===== src/rtl/adder_pkg.sv =====
// Shared definitions for the adder family: sequencer state encoding and
// the ceiling-log2 helper used to size counters.
package adder_pkg;

  typedef enum logic [1:0] {
    IDLE  = 2'd0,
    SHIFT = 2'd1,
    DONE  = 2'd2
  } state_t;

  function automatic int clog2(input int value);
    int r;
    r = 0;
    for (int i = 0; i < 32; i++) begin
      if ((64'd1 << i) < 64'(value)) begin
        r = i + 1;
      end else begin
        r = r;
      end
    end
    return r;
  endfunction

endpackage


===== src/rtl/fa1_cell.sv =====
// Purely combinational 1-bit full adder; the only arithmetic element of the
// serial adder.
module fa1_cell (
  input  logic a,
  input  logic b,
  input  logic ci,
  output logic s,
  output logic co
);

  assign s  = a ^ b ^ ci;
  assign co = (a & b) | (ci & (a ^ b));

endmodule


===== src/rtl/serial_adder_ctrl.sv =====
// Bit-serial add/subtract sequencer: one fa1_cell is reused LSB-first over
// WIDTH cycles, with start/done handshake and registered results.
module serial_adder_ctrl
  import adder_pkg::*;
#(
  parameter int WIDTH = 8
) (
  input  logic             clk,
  input  logic             rst,
  input  logic             start,
  input  logic             sub,
  input  logic [WIDTH-1:0] a,
  input  logic [WIDTH-1:0] b,
  input  logic             cin,
  output logic             busy,
  output logic             done,
  output logic [WIDTH-1:0] sum,
  output logic             cout,
  output logic             ovf
);

  localparam int CW = (clog2(WIDTH) < 1) ? 1 : clog2(WIDTH);

  state_t           state_r;
  state_t           state_nxt_s;
  logic [WIDTH-1:0] op_a_r;
  logic [WIDTH-1:0] op_b_r;
  logic [WIDTH-1:0] acc_r;
  logic [WIDTH-1:0] sum_r;
  logic [WIDTH-1:0] msb_s;
  logic [WIDTH-1:0] acc_nxt_s;
  logic [CW-1:0]    cnt_r;
  logic             carry_r;
  logic             cout_r;
  logic             ovf_r;
  logic             cell_s_s;
  logic             cell_co_s;
  logic             last_bit_s;

  fa1_cell u_fa1_cell (
    .a  (op_a_r[0]),
    .b  (op_b_r[0]),
    .ci (carry_r),
    .s  (cell_s_s),
    .co (cell_co_s)
  );

  assign last_bit_s = (cnt_r == CW'(WIDTH - 1));

  // Accumulator shifts right; the new sum bit enters at the MSB.
  always_comb begin
    msb_s            = '0;
    msb_s[WIDTH-1]   = cell_s_s;
    acc_nxt_s        = (acc_r >> 1'b1) | msb_s;
  end

  // Next-state decode; the unused encoding falls back to IDLE.
  always_comb begin
    state_nxt_s = state_r;
    case (state_r)
      IDLE: begin
        if (start) begin
          state_nxt_s = SHIFT;
        end else begin
          state_nxt_s = IDLE;
        end
      end
      SHIFT: begin
        if (last_bit_s) begin
          state_nxt_s = DONE;
        end else begin
          state_nxt_s = SHIFT;
        end
      end
      DONE:    state_nxt_s = IDLE;
      default: state_nxt_s = IDLE;
    endcase
  end

  // State, datapath and result registers.
  always_ff @(posedge clk) begin
    if (rst) begin
      state_r <= IDLE;
      op_a_r  <= '0;
      op_b_r  <= '0;
      acc_r   <= '0;
      sum_r   <= '0;
      cnt_r   <= '0;
      carry_r <= 1'b0;
      cout_r  <= 1'b0;
      ovf_r   <= 1'b0;
    end else begin
      state_r <= state_nxt_s;
      case (state_r)
        IDLE: begin
          if (start) begin
            op_a_r  <= a;
            op_b_r  <= sub ? ~b : b;
            carry_r <= cin ^ sub;
            cnt_r   <= '0;
            acc_r   <= '0;
          end else begin
            cnt_r   <= cnt_r;
          end
        end
        SHIFT: begin
          op_a_r  <= op_a_r >> 1'b1;
          op_b_r  <= op_b_r >> 1'b1;
          acc_r   <= acc_nxt_s;
          carry_r <= cell_co_s;
          // Results land on the same edge that enters DONE, so they are
          // visible together with the done pulse; carry_r here is the
          // carry into the MSB.
          if (last_bit_s) begin
            sum_r  <= acc_nxt_s;
            cout_r <= cell_co_s;
            ovf_r  <= carry_r ^ cell_co_s;
          end else begin
            cnt_r  <= cnt_r + CW'(1);
          end
        end
        default: begin
          cnt_r <= cnt_r;
        end
      endcase
    end
  end

  assign busy = (state_r != IDLE);
  assign done = (state_r == DONE);
  assign sum  = sum_r;
  assign cout = cout_r;
  assign ovf  = ovf_r;

endmodule


===== config.mk =====
export PLATFORM = ihp-sg13g2
export DESIGN_NAME = serial_adder_ctrl
export DESIGN_NICKNAME = d
export VERILOG_FILES = /design/src/rtl/adder_pkg.sv /design/src/rtl/fa1_cell.sv /design/src/rtl/serial_adder_ctrl.sv
export SDC_FILE = /design/constraint.sdc
export NUM_CORES = 1
export LEC_CHECK = 0
export BUFFER_PORTS_ARGS = -buffer_cell sg13g2_buf_2
export CAP_MARGIN = 20
export CORE_ASPECT_RATIO = 0.8
export CORE_MARGIN = 20
export CORE_UTILIZATION = 56
export CTS_CLUSTER_DIAMETER = 30
export DETAILED_ROUTE_END_ITERATION = 10
export PLACE_DENSITY_LB_ADDON = 0.08
export SETUP_SLACK_MARGIN = 0.1
export SYNTH_ARGS = -nofsm -noshare
export SYNTH_HDL_FRONTEND = slang
export SYNTH_SLANG_ARGS = --single-unit

===== constraint.sdc =====
create_clock -name clk -period 0.9 [get_ports clk]
set_input_delay 0.18 -clock clk [delete_from_list [all_inputs] [get_ports clk]]
set_output_delay 0.18 -clock clk [all_outputs]
set_load 0.01 [all_outputs]

Word level (Yosys, flattened, before mapping)
Index checks and enable logic that the tools add are counted.
{"block": "totals", "output_inout_bits": 12, "ff_bits": 40, "wordCells": 45, "inputBits": 21}
{"block": "op_classes", "n_mux": 15, "n_bitwise": 9, "n_eq_ne": 5, "n_addsub": 1, "reduce_logical": 6}
{"op": "8-bit one-hot mux with 2 select lines", "count": 3}
{"op": "8-bit 2-to-1 mux", "count": 4}
{"op": "8-bit NOT", "count": 1}
{"op": "7-bit by 8-bit bitwise OR with 8-bit output", "count": 1}
{"op": "3-bit 2-to-1 mux", "count": 2}
{"op": "3-bit one-hot mux with 2 select lines", "count": 1}
{"op": "2-bit != test (second input constant)", "count": 2}
{"op": "2-bit one-hot mux with 2 select lines", "count": 1}
{"op": "2-bit AND reduction", "count": 2}
{"op": "2-bit nonzero test", "count": 2}
{"op": "1-bit XOR", "count": 4}
{"op": "3-bit by 1-bit adder with 3-bit output (second input constant)", "count": 1}
{"op": "3-bit equality test (second input constant)", "count": 1}
{"op": "3-bit AND reduction", "count": 1}
{"op": "1-bit AND", "count": 2}
{"op": "2-bit by 1-bit equality test with 1-bit output (second input constant)", "count": 1}
{"op": "2-bit equality test (second input constant)", "count": 1}
{"op": "2-bit zero test", "count": 1}
{"op": "1-bit 2-to-1 mux", "count": 2}
{"op": "2-bit 2-to-1 mux", "count": 1}
{"op": "1-bit one-hot mux with 2 select lines", "count": 1}
{"op": "1-bit bitwise OR", "count": 1}

Depth between registers and ports, before layout
Gate-level depths: netlist of run 1.
{"block": "logic_depth", "word_depth": 4, "depth_mapped": 6, "ltp_nobuf": 4}

Hierarchy
A second synthesis of run 1 with hierarchy kept.
{"block": "unflattened", "hier_cells": 230, "area_unflattened_um2": 3790.3}
{"module": "serial_adder_ctrl", "cells_each": 225, "n_inst": 1, "seq_area_each_um2": 1910.6, "area_per_inst_um2": 3737.7}
{"module": "fa1_cell", "cells_each": 5, "n_inst": 1, "seq_area_each_um2": 0.0, "area_per_inst_um2": 52.6}

Worst setup path after synthesis of run 1
No wires, ideal clock.
{"block": "synth_timing", "kind": "register to register", "startpoint": "register state_r[0]", "endpoint": "register cout_r (netlist: cout)", "period_less_slack_ps": 845, "arrival_ps": 719, "setup_slack_ps": 55, "path_buffers": 2, "required_time_ps": 774, "stages_incl_launch_ff": 7, "setup_time_ps": 126, "cell_sequence": "dfrbpq_1 -> buf_8 -> and4_1 -> and2_1 -> buf_8 -> nor2_1 -> nor3_2"}
{"block": "synth_via", "elab_chain_len": 2}
{"item": "start: declaration", "line": "serial_adder_ctrl.sv:24", "text": "state_t state_r;"}
{"item": "start signal: assignment", "line": "serial_adder_ctrl.sv:93", "text": "state_r <= state_nxt_s;"}
{"item": "2-bit by 1-bit equality test with 1-bit output", "line": "serial_adder_ctrl.sv:94", "text": "case (state_r)"}
{"item": "2-bit AND reduction (no line)"}
{"item": "end signal: assignment", "line": "serial_adder_ctrl.sv:116", "text": "cout_r <= cell_co_s;"}
{"item": "end: declaration", "line": "serial_adder_ctrl.sv:34", "text": "logic cout_r;"}
Every way passes these cells.
A chain may end at the register's enable or synchronous reset.

Worst setup path after layout of run 1
{"block": "layout_timing", "startpoint": "register state_r[0]", "endpoint": "register cnt_r[1]"}
{"block": "layout_via", "elab_chain_len": 3, "elab_cells_between_ends": 7, "cone_classes": "3 x eq/ne; 1 x mux; 3 x reduce/logical"}
{"item": "2-bit by 1-bit equality test with 1-bit output / 2-bit zero test (equally long branches)", "line": "serial_adder_ctrl.sv:94"}
{"item": "2-bit != test (no line) / 2-bit nonzero test (equally long branches)"}
{"item": "3-bit AND reduction (no line)"}
{"item": "end signal: assignment", "line": "serial_adder_ctrl.sv:103", "text": "cnt_r <= cnt_r;"}
{"item": "end signal: assignment", "line": "serial_adder_ctrl.sv:119", "text": "cnt_r <= cnt_r + CW'(1);"}
{"item": "end signal: assignment", "line": "serial_adder_ctrl.sv:123", "text": "cnt_r <= cnt_r;"}
{"item": "end: declaration", "line": "serial_adder_ctrl.sv:32", "text": "logic [CW-1:0] cnt_r;"}
Parallel ways exist; a longest one is shown, timed or not.

==> impl_results.md, run 1 <==
- WS Path Type: reg -> reg
- Largest net degree at the start of global routing: 9
- Syn Inst Count: 202
- Worst reg2reg setup slack: -0.08 ns
- Most common cell after layout, fill and taps aside: buf_2
- Clock H-tree levels: 3
- Yosys top cell by area: dfrbpq_1
- Max-fanout violation count: 0
- Max Cap Viol: 0
- Skew-Pair Late Insertion Delay: 0.23 ns
- Post-synth top area share: 0.545
- Initial core utilization: 0.584
- CP required: 1.00 ns
- Initial DRC count: 90
- Slew HR: 0.898
- Min-delay worst type: in -> reg
- Setup TNS: -0.887 ns
- Post-synthesis cell type count: 27
- Endpoints failing setup: 29
- CTS tree: built
- DRC Markers: 0
- Die area: 14200 um^2
- Ant. Diodes: 0
- Drt pass-1 iters: 4
- Count of final hold-check violations: 0
- Initial antenna violation count: 0
- Max Transition Viols Final: 0
- CTS Buf Count: 9
- Synthesized area per cell: 17.4 um^2
- Sequential-to-total area share from yosys stat: 0.545
- Buffers added on ports: 32
- CP Cell Sequence: buf_8, buf_8, buf_16, buf_8, inv_1, a21oi_1, a21oi_1, nor3_1
- Worst Path Arrival: 1.07 ns
- Vias: 1697
- Clk pin slew, worst setup/hold paths: 0.04 ns
- Register bit total from synthesis: 39
- Sink Count: 39
- Startpoint types: register
- Power Density: 741 nW/um^2
- Yosys warning total: 1
- Nets: 333
- P&R area growth vs syn: 36.8%
- Cell mode on critical path: buf_8
- Crit-path max FO: 5
- Overflow after GRT: 0
- Worst Slack Setup Final: -0.0779 ns
- Core ar.: 6010 um^2
- RSZ-0062 raised after global routing: true
- Hpwl dp: 4670 um
- Pleak: 108 nW
- Maximum clock path buffer count: 2
- Post-CTS Hold Buffers: 0
- Synthesized cell area: 3510 um^2
- Share of layout cells above drive strength 1: 0.360
- Max Freq: 1020 MHz
- Hold slack: 0.127 ns
- Final Wtd Congestion: 0.492
- Worst Tran Pin Value: 0.256 ns
- Worst VDD drop: 4.30 mV
- First-pass GRT wire length: 10900 um
- Area after DPL: 4190 um^2
- Status: finished, violations left
- CTS root buf: buf_4
- WL per Instance: 23.3 um
- Io pins: 33
- Synth area leaders: dfrbpq_1 54%, a22oi_1 5.6%, nand2_1 5.4%, o21ai_1 5.2%, xor2_1 3.7%
- Post-route cell area: 4800 um^2
- Number of global-route vias before repair: 1762
- Total GRT Usage: 0.0686
- Final period util: 1.09
- Max incr delay on CP: 0.23 ns
- Slowest CP cell: dfrbpq_2
- Final min period: 0.978 ns
- Antenna-violating nets left: 0
- CP Capture Type: register
- Layout Skew: 0.00559 ns
- Row cnt: 18
- Die Span X: 129 um
- WL final: 7230 um
- Prevailing post-synth register cell: dfrbpq_1
- Most frequent cells in the layout: 41 x buf_2, 39 x tiehi, 35 x dfrbpq_1
- Via density: 5.46
- Violated checks: negative setup slack
- TAP cells: 0
- Height of the die: 111 um
## metal layers
metal | global-route usage | part of all wire | up-vias | wire length, um
Metal5 | 0 | 0 | - | 0
Metal4 | 0.00131 | 0.040 | 0 | 287
Metal3 | 0.107 | 0.42 | 44 | 3050
Metal2 | 0.174 | 0.54 | 744 | 3900
Metal1 | - | - | 909 | -
## path summary, 6_finish.rpt
check,startpoint,end,cells past startpoint
setup / recovery,state_r[0],cnt_r[1],8
setup reg to reg,state_r[0],cnt_r[1],8
hold reg to reg,sum[7],sum[7],2
hold / removal,rst,op_a_r[5],2
## report_power, final
group	switching (W)	internal, W	total [W]
Combinational	0.000179	0.000174	0.000353
Clock	0.000380	0.000369	0.000749
Sequential	0.0000303	0.00243	0.00246
## Yosys cell counts (2+ instances only)
cell type	n
or2_1	2
nor3_2	2
nand3b_1	8
nor3_1	2
a21oi_1	13
nor2_1	17
nand2b_1	3
a22oi_1	18
buf_8	4
dfrbpq_1	39
nand2_1	26
inv_1	11
buf_2	4
a221oi_1	7
xor2_1	9
buf_1	6
xnor2_1	2
o21ai_1	20
## critical path: cells and delay by family, from the launching register on
kind | cells | cell delay, ns
and+or+nand+nor | 1 | 0.09
AOI/OAI and AO/OA | 2 | 0.20
buffers and inverters | 5 | 0.33
DFF | 1 | 0.23
## per-stage QoR
step / cells / utilization / setup slack, ns / total power, W
floorplan: 240 / - / 0.0648 / 0.00266
global placement: 284 / 0.697 / 0.0170 / 0.00274
detailed placement: 284 / 0.697 / -0.0182 / 0.00275
CTS: 307 / 0.772 / -0.0232 / 0.00353
global route: 311 / 0.799 / -0.120 / 0.00368
finish: 311 / 0.799 / -0.0779 / 0.00356
## registers in the layout, indices dropped and copies added, names as in the netlist
signal   flops
carry_r      1
cnt_r        3
sum          8
cout         1
op_a_r       8
state_r      2
acc_r        7
ovf          1
op_b_r       8
## cells by family (layout without fill, tap and decap cells)
| family | Yosys count | in the layout | share of synthesized area |
|---|---|---|---|
| AO/OA/AOI/OAI | 58 | 58 | 0.170 |
| flip-flops | 39 | 39 | 0.545 |
| buffers and inverters | 26 | 97 | 0.0709 |
| other | 1 | 39 | 0.00207 |
| XOR/XNOR | 11 | 11 | 0.0455 |
| AND/OR/NAND/NOR | 67 | 67 | 0.167 |
## cell type report
cell class	count	area, um^2
Clock inverter	1	5.44
Clock buffer	9	131
Timing Repair Buffer	76	913
Multi-Input combinational cell	136	1490
Fill cell	252	1210
Inverter	11	65.3
Tie cell	39	283
Sequential cell	39	1920
## repair_timing
item,CTS,global route
endpoints found under the setup margin,41,41
setup buffers,13,4
gates resized for setup,41,20
pin swaps,24,22
Power figures use the tool's default switching activity.
==> run 2, diff against run 1 <==
--- a/config.mk
+++ b/config.mk
@@ -9,7 +9,7 @@
 export CAP_MARGIN = 20
 export CORE_ASPECT_RATIO = 0.8
 export CORE_MARGIN = 20
-export CORE_UTILIZATION = 56
+export CORE_UTILIZATION = 30
 export CTS_CLUSTER_DIAMETER = 30
 export DETAILED_ROUTE_END_ITERATION = 10
 export PLACE_DENSITY_LB_ADDON = 0.08
==> run 2 against run 1 <==
The run still ends with negative setup slack unresolved. Largest power group unchanged. Utilization is 35 points lower. Register-to-register slack about the same. Non-clock buffer count decreased by 1.
==> impl_results.md, run 2 (synthesis results as in run 1) <==
- Status: finished, violations left
- Violated checks: negative setup slack
- Layout Skew: 0.00494 ns
- Skew-Pair Late Insertion Delay: 0.23 ns
- WS Path Type: reg -> out
- Initial antenna violation count: 0
- Final Wtd Congestion: 0.496
- Height of the die: 137 um
- Share of layout cells above drive strength 1: 0.339
- CP required: 0.72 ns
- Power Density: 735 nW/um^2
- Count of final hold-check violations: 0
- WL final: 6930 um
- NetSw: 0.000600 W
- Register share of total power: 0.684
- Startpoint types: register
- WL per Instance: 22.4 um
- Crit-path max FO: 4
- Hpwl dp: 4980 um
- TAP cells: 0
- Sink Count: 39
- Worst Tran Pin Value: 0.198 ns
- Max Transition Viols Final: 0
- Worst Slack Setup Final: -0.0758 ns
- Pre-CTS setup slack: -0.00303 ns
- Total GRT Usage: 0.0444
- Routed Metal4 length: 18 um
- Largest net degree at the start of global routing: 9
- Internal: 0.00298 W
- CTS Buf Count: 9
- Antenna-violating nets left: 0
- Core ar.: 10900 um^2
- Clock H-tree levels: 3
- Max Freq: 1020 MHz
- Initial DRC count: 68
- Initial core utilization: 0.321
- Pleak: 407 nW
- Sum of routed wire segments on Metal2: 3530 um
- Area after DPL: 4290 um^2
- Post-route cell area: 4870 um^2
- Max incr delay on CP: 0.22 ns
- Slowest CP cell: dfrbpq_2
- P&R area growth vs syn: 38.7%
- Max-fanout violation count: 0
- Min-delay worst type: in -> reg
- CP Cell Sequence: buf_8, or2_1, buf_1, buf_2
- Ant. Diodes: 0
- CTS tree: built
- RSZ-0062 raised after global routing: true
- Clk pin slew, worst setup/hold paths: 0.04 ns
- Io pins: 33
- Switching part of the total: 0.168
- Maximum clock path buffer count: 2
- Nets: 332
- Overflow after GRT: 0
- Routed Metal3 length: 3390 um
- Clock Power Share: 0.214
- Worst Path Arrival: 0.80 ns
- Slew HR: 0.921
- Endpoints failing setup: 17
- Vias: 1588
- Final min period: 0.976 ns
- Via density: 5.12
- Die area: 22000 um^2
- CP Capture Type: output pin
- Max Cap Viol: 0
- CTS root buf: buf_4
- Number of global-route vias before repair: 1752
- Most frequent cells in the layout: 39 x tiehi, 39 x buf_2, 37 x dfrbpq_1
- Post-layout util: 0.445
- Worst VDD drop: 27.4 mV
- Die Span X: 161 um
- Buffers added on ports: 32
- Final period util: 1.08
- Post-CTS Hold Buffers: 0
- First-pass GRT wire length: 10700 um
- Comb power frac: 0.102
- Drt pass-1 iters: 4
- Row cnt: 24
- DRC Markers: 0
- Filler cell count: 668
## run 2: cell count changes in the layout (fill, tap and decap cells not counted), moves of 2 or more
cell | before | now
a21oi_1 | 5 | 3
dfrbpq_1 | 35 | 37
a21oi_2 | 8 | 10
dfrbpq_2 | 4 | 2
buf_4 | 14 | 9
nand2_1 | 8 | 16
buf_8 | 13 | 18
nand2_2 | 18 | 10
buf_2 | 41 | 39
## run 2: metal layers
| layer | track usage | vias to the layer above | share of wire |
|---|---|---|---|
| Metal5 | 0 | - | 0 |
| Metal4 | 0 | 0 | 0.0026 |
| Metal3 | 0.0783 | 6 | 0.49 |
| Metal2 | 0.103 | 670 | 0.51 |
| Metal1 | - | 912 | - |
## run 2: through the flow
stage / instances / hold WS, ns / power [W] / TNS [ns]
finish: 310 / 0.135 / 0.00358 / -0.753
global route: 310 / 0.126 / 0.00372 / -2.26
CTS: 310 / 0.127 / 0.00358 / -0.510
detailed placement: 290 / 0.284 / 0.00277 / -0.00303
global placement: 290 / 0.284 / 0.00277 / 0
floorplan: 240 / 0.276 / 0.00266 / 0
## run 2: worst max-delay path: cells and delay by family (launching register included)
kind                   cells  cell delay [ns]
buffers and inverters      3             0.26
flip-flops                 1             0.22
AND/OR/NAND/NOR            1             0.10
## run 2: final cells by class
type	count	area (um^2)	area share
Tie cell	39	283	0.0582
Clock inverter	1	5.44	0.00112
Multi-Input combinational cell	136	1470	0.303
Sequential cell	39	1910	0.393
Timing Repair Buffer	75	985	0.202
Clock buffer	9	131	0.0268
Inverter	11	74.4	0.0153
## run 2: what timing repair did
item | 4_1_cts | 5_1_grt
gates resized for setup | 36 | 20
hold endpoints to repair | 0 | 0
setup buffers | 10 | 0
pin swaps | 27 | 24
endpoints found under the setup margin | 38 | 41
## run 2: power groups by stage
stage          Combinational (W)  Sequential (W)  Clock, W
6_report                0.000364         0.00245  0.000767
2_1_floorplan           0.000189         0.00247         0
3_3_place_gp            0.000296         0.00247         0
3_5_place_dp            0.000296         0.00247         0
4_1_cts                 0.000327         0.00245  0.000809
5_1_grt                 0.000403         0.00245  0.000862
## run 2: final timing paths
| check | endpoint | depth (start not counted) | slack (ns) | start |
|---|---|---|---|---|
| setup reg to reg | sum[6] | 6 | -0.07 | state_r[0] |
| setup / recovery | busy | 4 | -0.08 | state_r[0] |
| hold / removal | op_a_r[7] | 3 | 0.13 | a[7] |
| hold reg to reg | cout | 2 | 0.30 | cout |
==> run 3, diff against run 2 <==
--- a/config.mk
+++ b/config.mk
@@ -13,7 +13,9 @@
 export CTS_CLUSTER_DIAMETER = 30
 export DETAILED_ROUTE_END_ITERATION = 10
 export PLACE_DENSITY_LB_ADDON = 0.08
+export REMOVE_ABC_BUFFERS = 1
 export SETUP_SLACK_MARGIN = 0.1
+export SKIP_CTS_REPAIR_TIMING = 1
 export SYNTH_ARGS = -nofsm -noshare
 export SYNTH_HDL_FRONTEND = slang
 export SYNTH_SLANG_ARGS = --single-unit
==> run 3 against run 2 <==
The run still ends with negative setup slack unresolved. Cell count fell by 1.9%. Sequential power barely moved. Utilization fell by 3.0 points. Wire length fell by 3.0%. Via count rose by 1.7%. Non-clock buffer count fell by 6. Global-route usage barely moved. Sequential share of layout area rose by 2.9 points. Flip-flop and latch count did not move. Die area did not move. Clock skew barely moved. Final area fell by 6.7%. Highest routed layer unchanged.
==> impl_results.md, run 3 (synthesis results as in run 1) <==
- Antenna-violating nets left: 0
- Nets: 326
- RSZ-0062 raised after global routing: true
- Maximum clock path buffer count: 2
- Ant. Diodes: 0
- Most frequent cells in the layout: 39 x tiehi, 39 x buf_2, 36 x dfrbpq_1
- Io pins: 33
- Final period util: 1.07
- WL per Instance: 22.1 um
- Via density: 5.31
- RR Endpoint: op_a_r[3]
- Clock Power Share: 0.219
- Max-fanout violation count: 0
- Overflow after GRT: 0
- Final min period: 0.966 ns
- Drt pass-1 iters: 4
- Total GRT Usage: 0.0440
- Hpwl dp: 5090 um
- Register share of total power: 0.695
- Post-route cell area: 4540 um^2
- CTS tree: built
- Final Wtd Congestion: 0.487
- Core ar.: 10900 um^2
- Endpoints failing setup: 9
- CTS Buf Count: 9
- Share of layout cells above drive strength 1: 0.280
- TAP cells: 0
- Crit path launch: state_r[0]
- Hold slack: 0.120 ns
- Height of the die: 137 um
- Initial antenna violation count: 0
- Max Cap Viol: 0
- Layout Skew: 0.00541 ns
- Filler cell count: 697
- Setup crit end: busy
- Worst VDD drop: 18.9 mV
- Min-delay worst type: in -> reg
- Max Freq: 1030 MHz
- # placed instances: 288
- Setup TNS: -0.216 ns
- Clock H-tree levels: 3
- Overall Power: 0.00353 W
- Buffers added on ports: 32
- Routed Metal3 length: 3180 um
- Sink Count: 39
- Initial core utilization: 0.321
- Skew-Pair Late Insertion Delay: 0.23 ns
- Worst Path Arrival: 0.79 ns
- Worst Slack Setup Final: -0.0662 ns
- CP Capture Type: output pin
- Max Transition Viols Final: 0
- Worst reg2reg setup slack: -0.03 ns
- Pleak: 417 nW
- Comb power frac: 0.087
- Number of global-route vias before repair: 1763
- R2R depth: 5
- Startpoint types: register
- NetSw: 0.000589 W
- Violated checks: negative setup slack
- Count of final hold-check violations: 0
- First-pass GRT wire length: 10700 um
- Clk pin slew, worst setup/hold paths: 0.04 ns
- DRC Markers: 0
- Largest net degree at the start of global routing: 9
- Routed Metal4 length: 17 um
- Die Span X: 161 um
- Crit-path max FO: 4
- WS Path Type: reg -> out
- Slew HR: 0.910
- Switching part of the total: 0.167
- P&R area growth vs syn: 29.4%
- WL final: 6720 um
- Worst flop-to-flop path startpoint: state_r[1]
- Vias: 1615
- Die area: 22000 um^2
- Initial DRC count: 50
- Power Density: 776 nW/um^2
- Area after DPL: 4190 um^2
- CP required: 0.72 ns
- CTS root buf: buf_4
- Sum of routed wire segments on Metal2: 3530 um
- Worst Tran Pin Value: 0.225 ns
- Non-filler cells, final: 304
- Status: finished, violations left
- Row cnt: 24
- Internal: 0.00294 W
==> run 3: changes by cell type in the layout (fill, tap and decap cells not counted), sizes merged <==
cell  change
buf       -6
==> run 3: routing by layer <==
| metal | vias up | GRT usage | share of wire |
|---|---|---|---|
| Metal1 | 898 | - | - |
| Metal2 | 713 | 0.104 | 0.52 |
| Metal3 | 4 | 0.0759 | 0.47 |
| Metal4 | 0 | 0 | 0.0025 |
| Metal5 | - | 0 | 0 |
==> run 3: per-stage QoR <==
step | util | setup slack (ns)
after floorplan | - | -0.520
after global placement | 0.384 | 0.00394
after detailed placement | 0.384 | -0.0282
after CTS | 0.396 | -0.140
after global routing | 0.416 | -0.120
final | 0.416 | -0.0662
==> run 3: worst min-delay path by stage <==
stage	start	endpoint	slack, ns	cells after the start
finish	rst	cnt_r[0]	0.12	2
global placement	sum[0]	sum[0]	0.29	2
global route	rst	cnt_r[0]	0.10	2
CTS	rst	cnt_r[0]	0.11	2
floorplan	rst	carry_r	0.23	1
detailed placement	sum[0]	sum[0]	0.29	2
==> run 3: power groups by stage <==
stage / clock, W / sequential (W) / combinational (W)
after global placement: 0 / 0.00248 / 0.000280
after CTS: 0.000804 / 0.00245 / 0.000280
after detailed placement: 0 / 0.00248 / 0.000278
final: 0.000771 / 0.00245 / 0.000306
after global routing: 0.000870 / 0.00245 / 0.000344
after floorplan: 0 / 0.00248 / 0.000139
==> run 3: final cells by class <==
class	count	area, um^2	share of cell area
timing repair buffer	69	715	0.157
tie	39	283	0.0623
inverter	11	59.9	0.0132
multi-input combinational	136	1430	0.315
clock buffer	9	131	0.0288
clock inverter	1	5.44	0.00120
sequential	39	1920	0.422
==> run 3: worst max-delay path, cell delays in order, from the launching register on <==
cell and delay [ns]:
dfrbpq_2 0.21, buf_8 0.08, or2_1 0.12, buf_1 0.07, buf_2 0.08
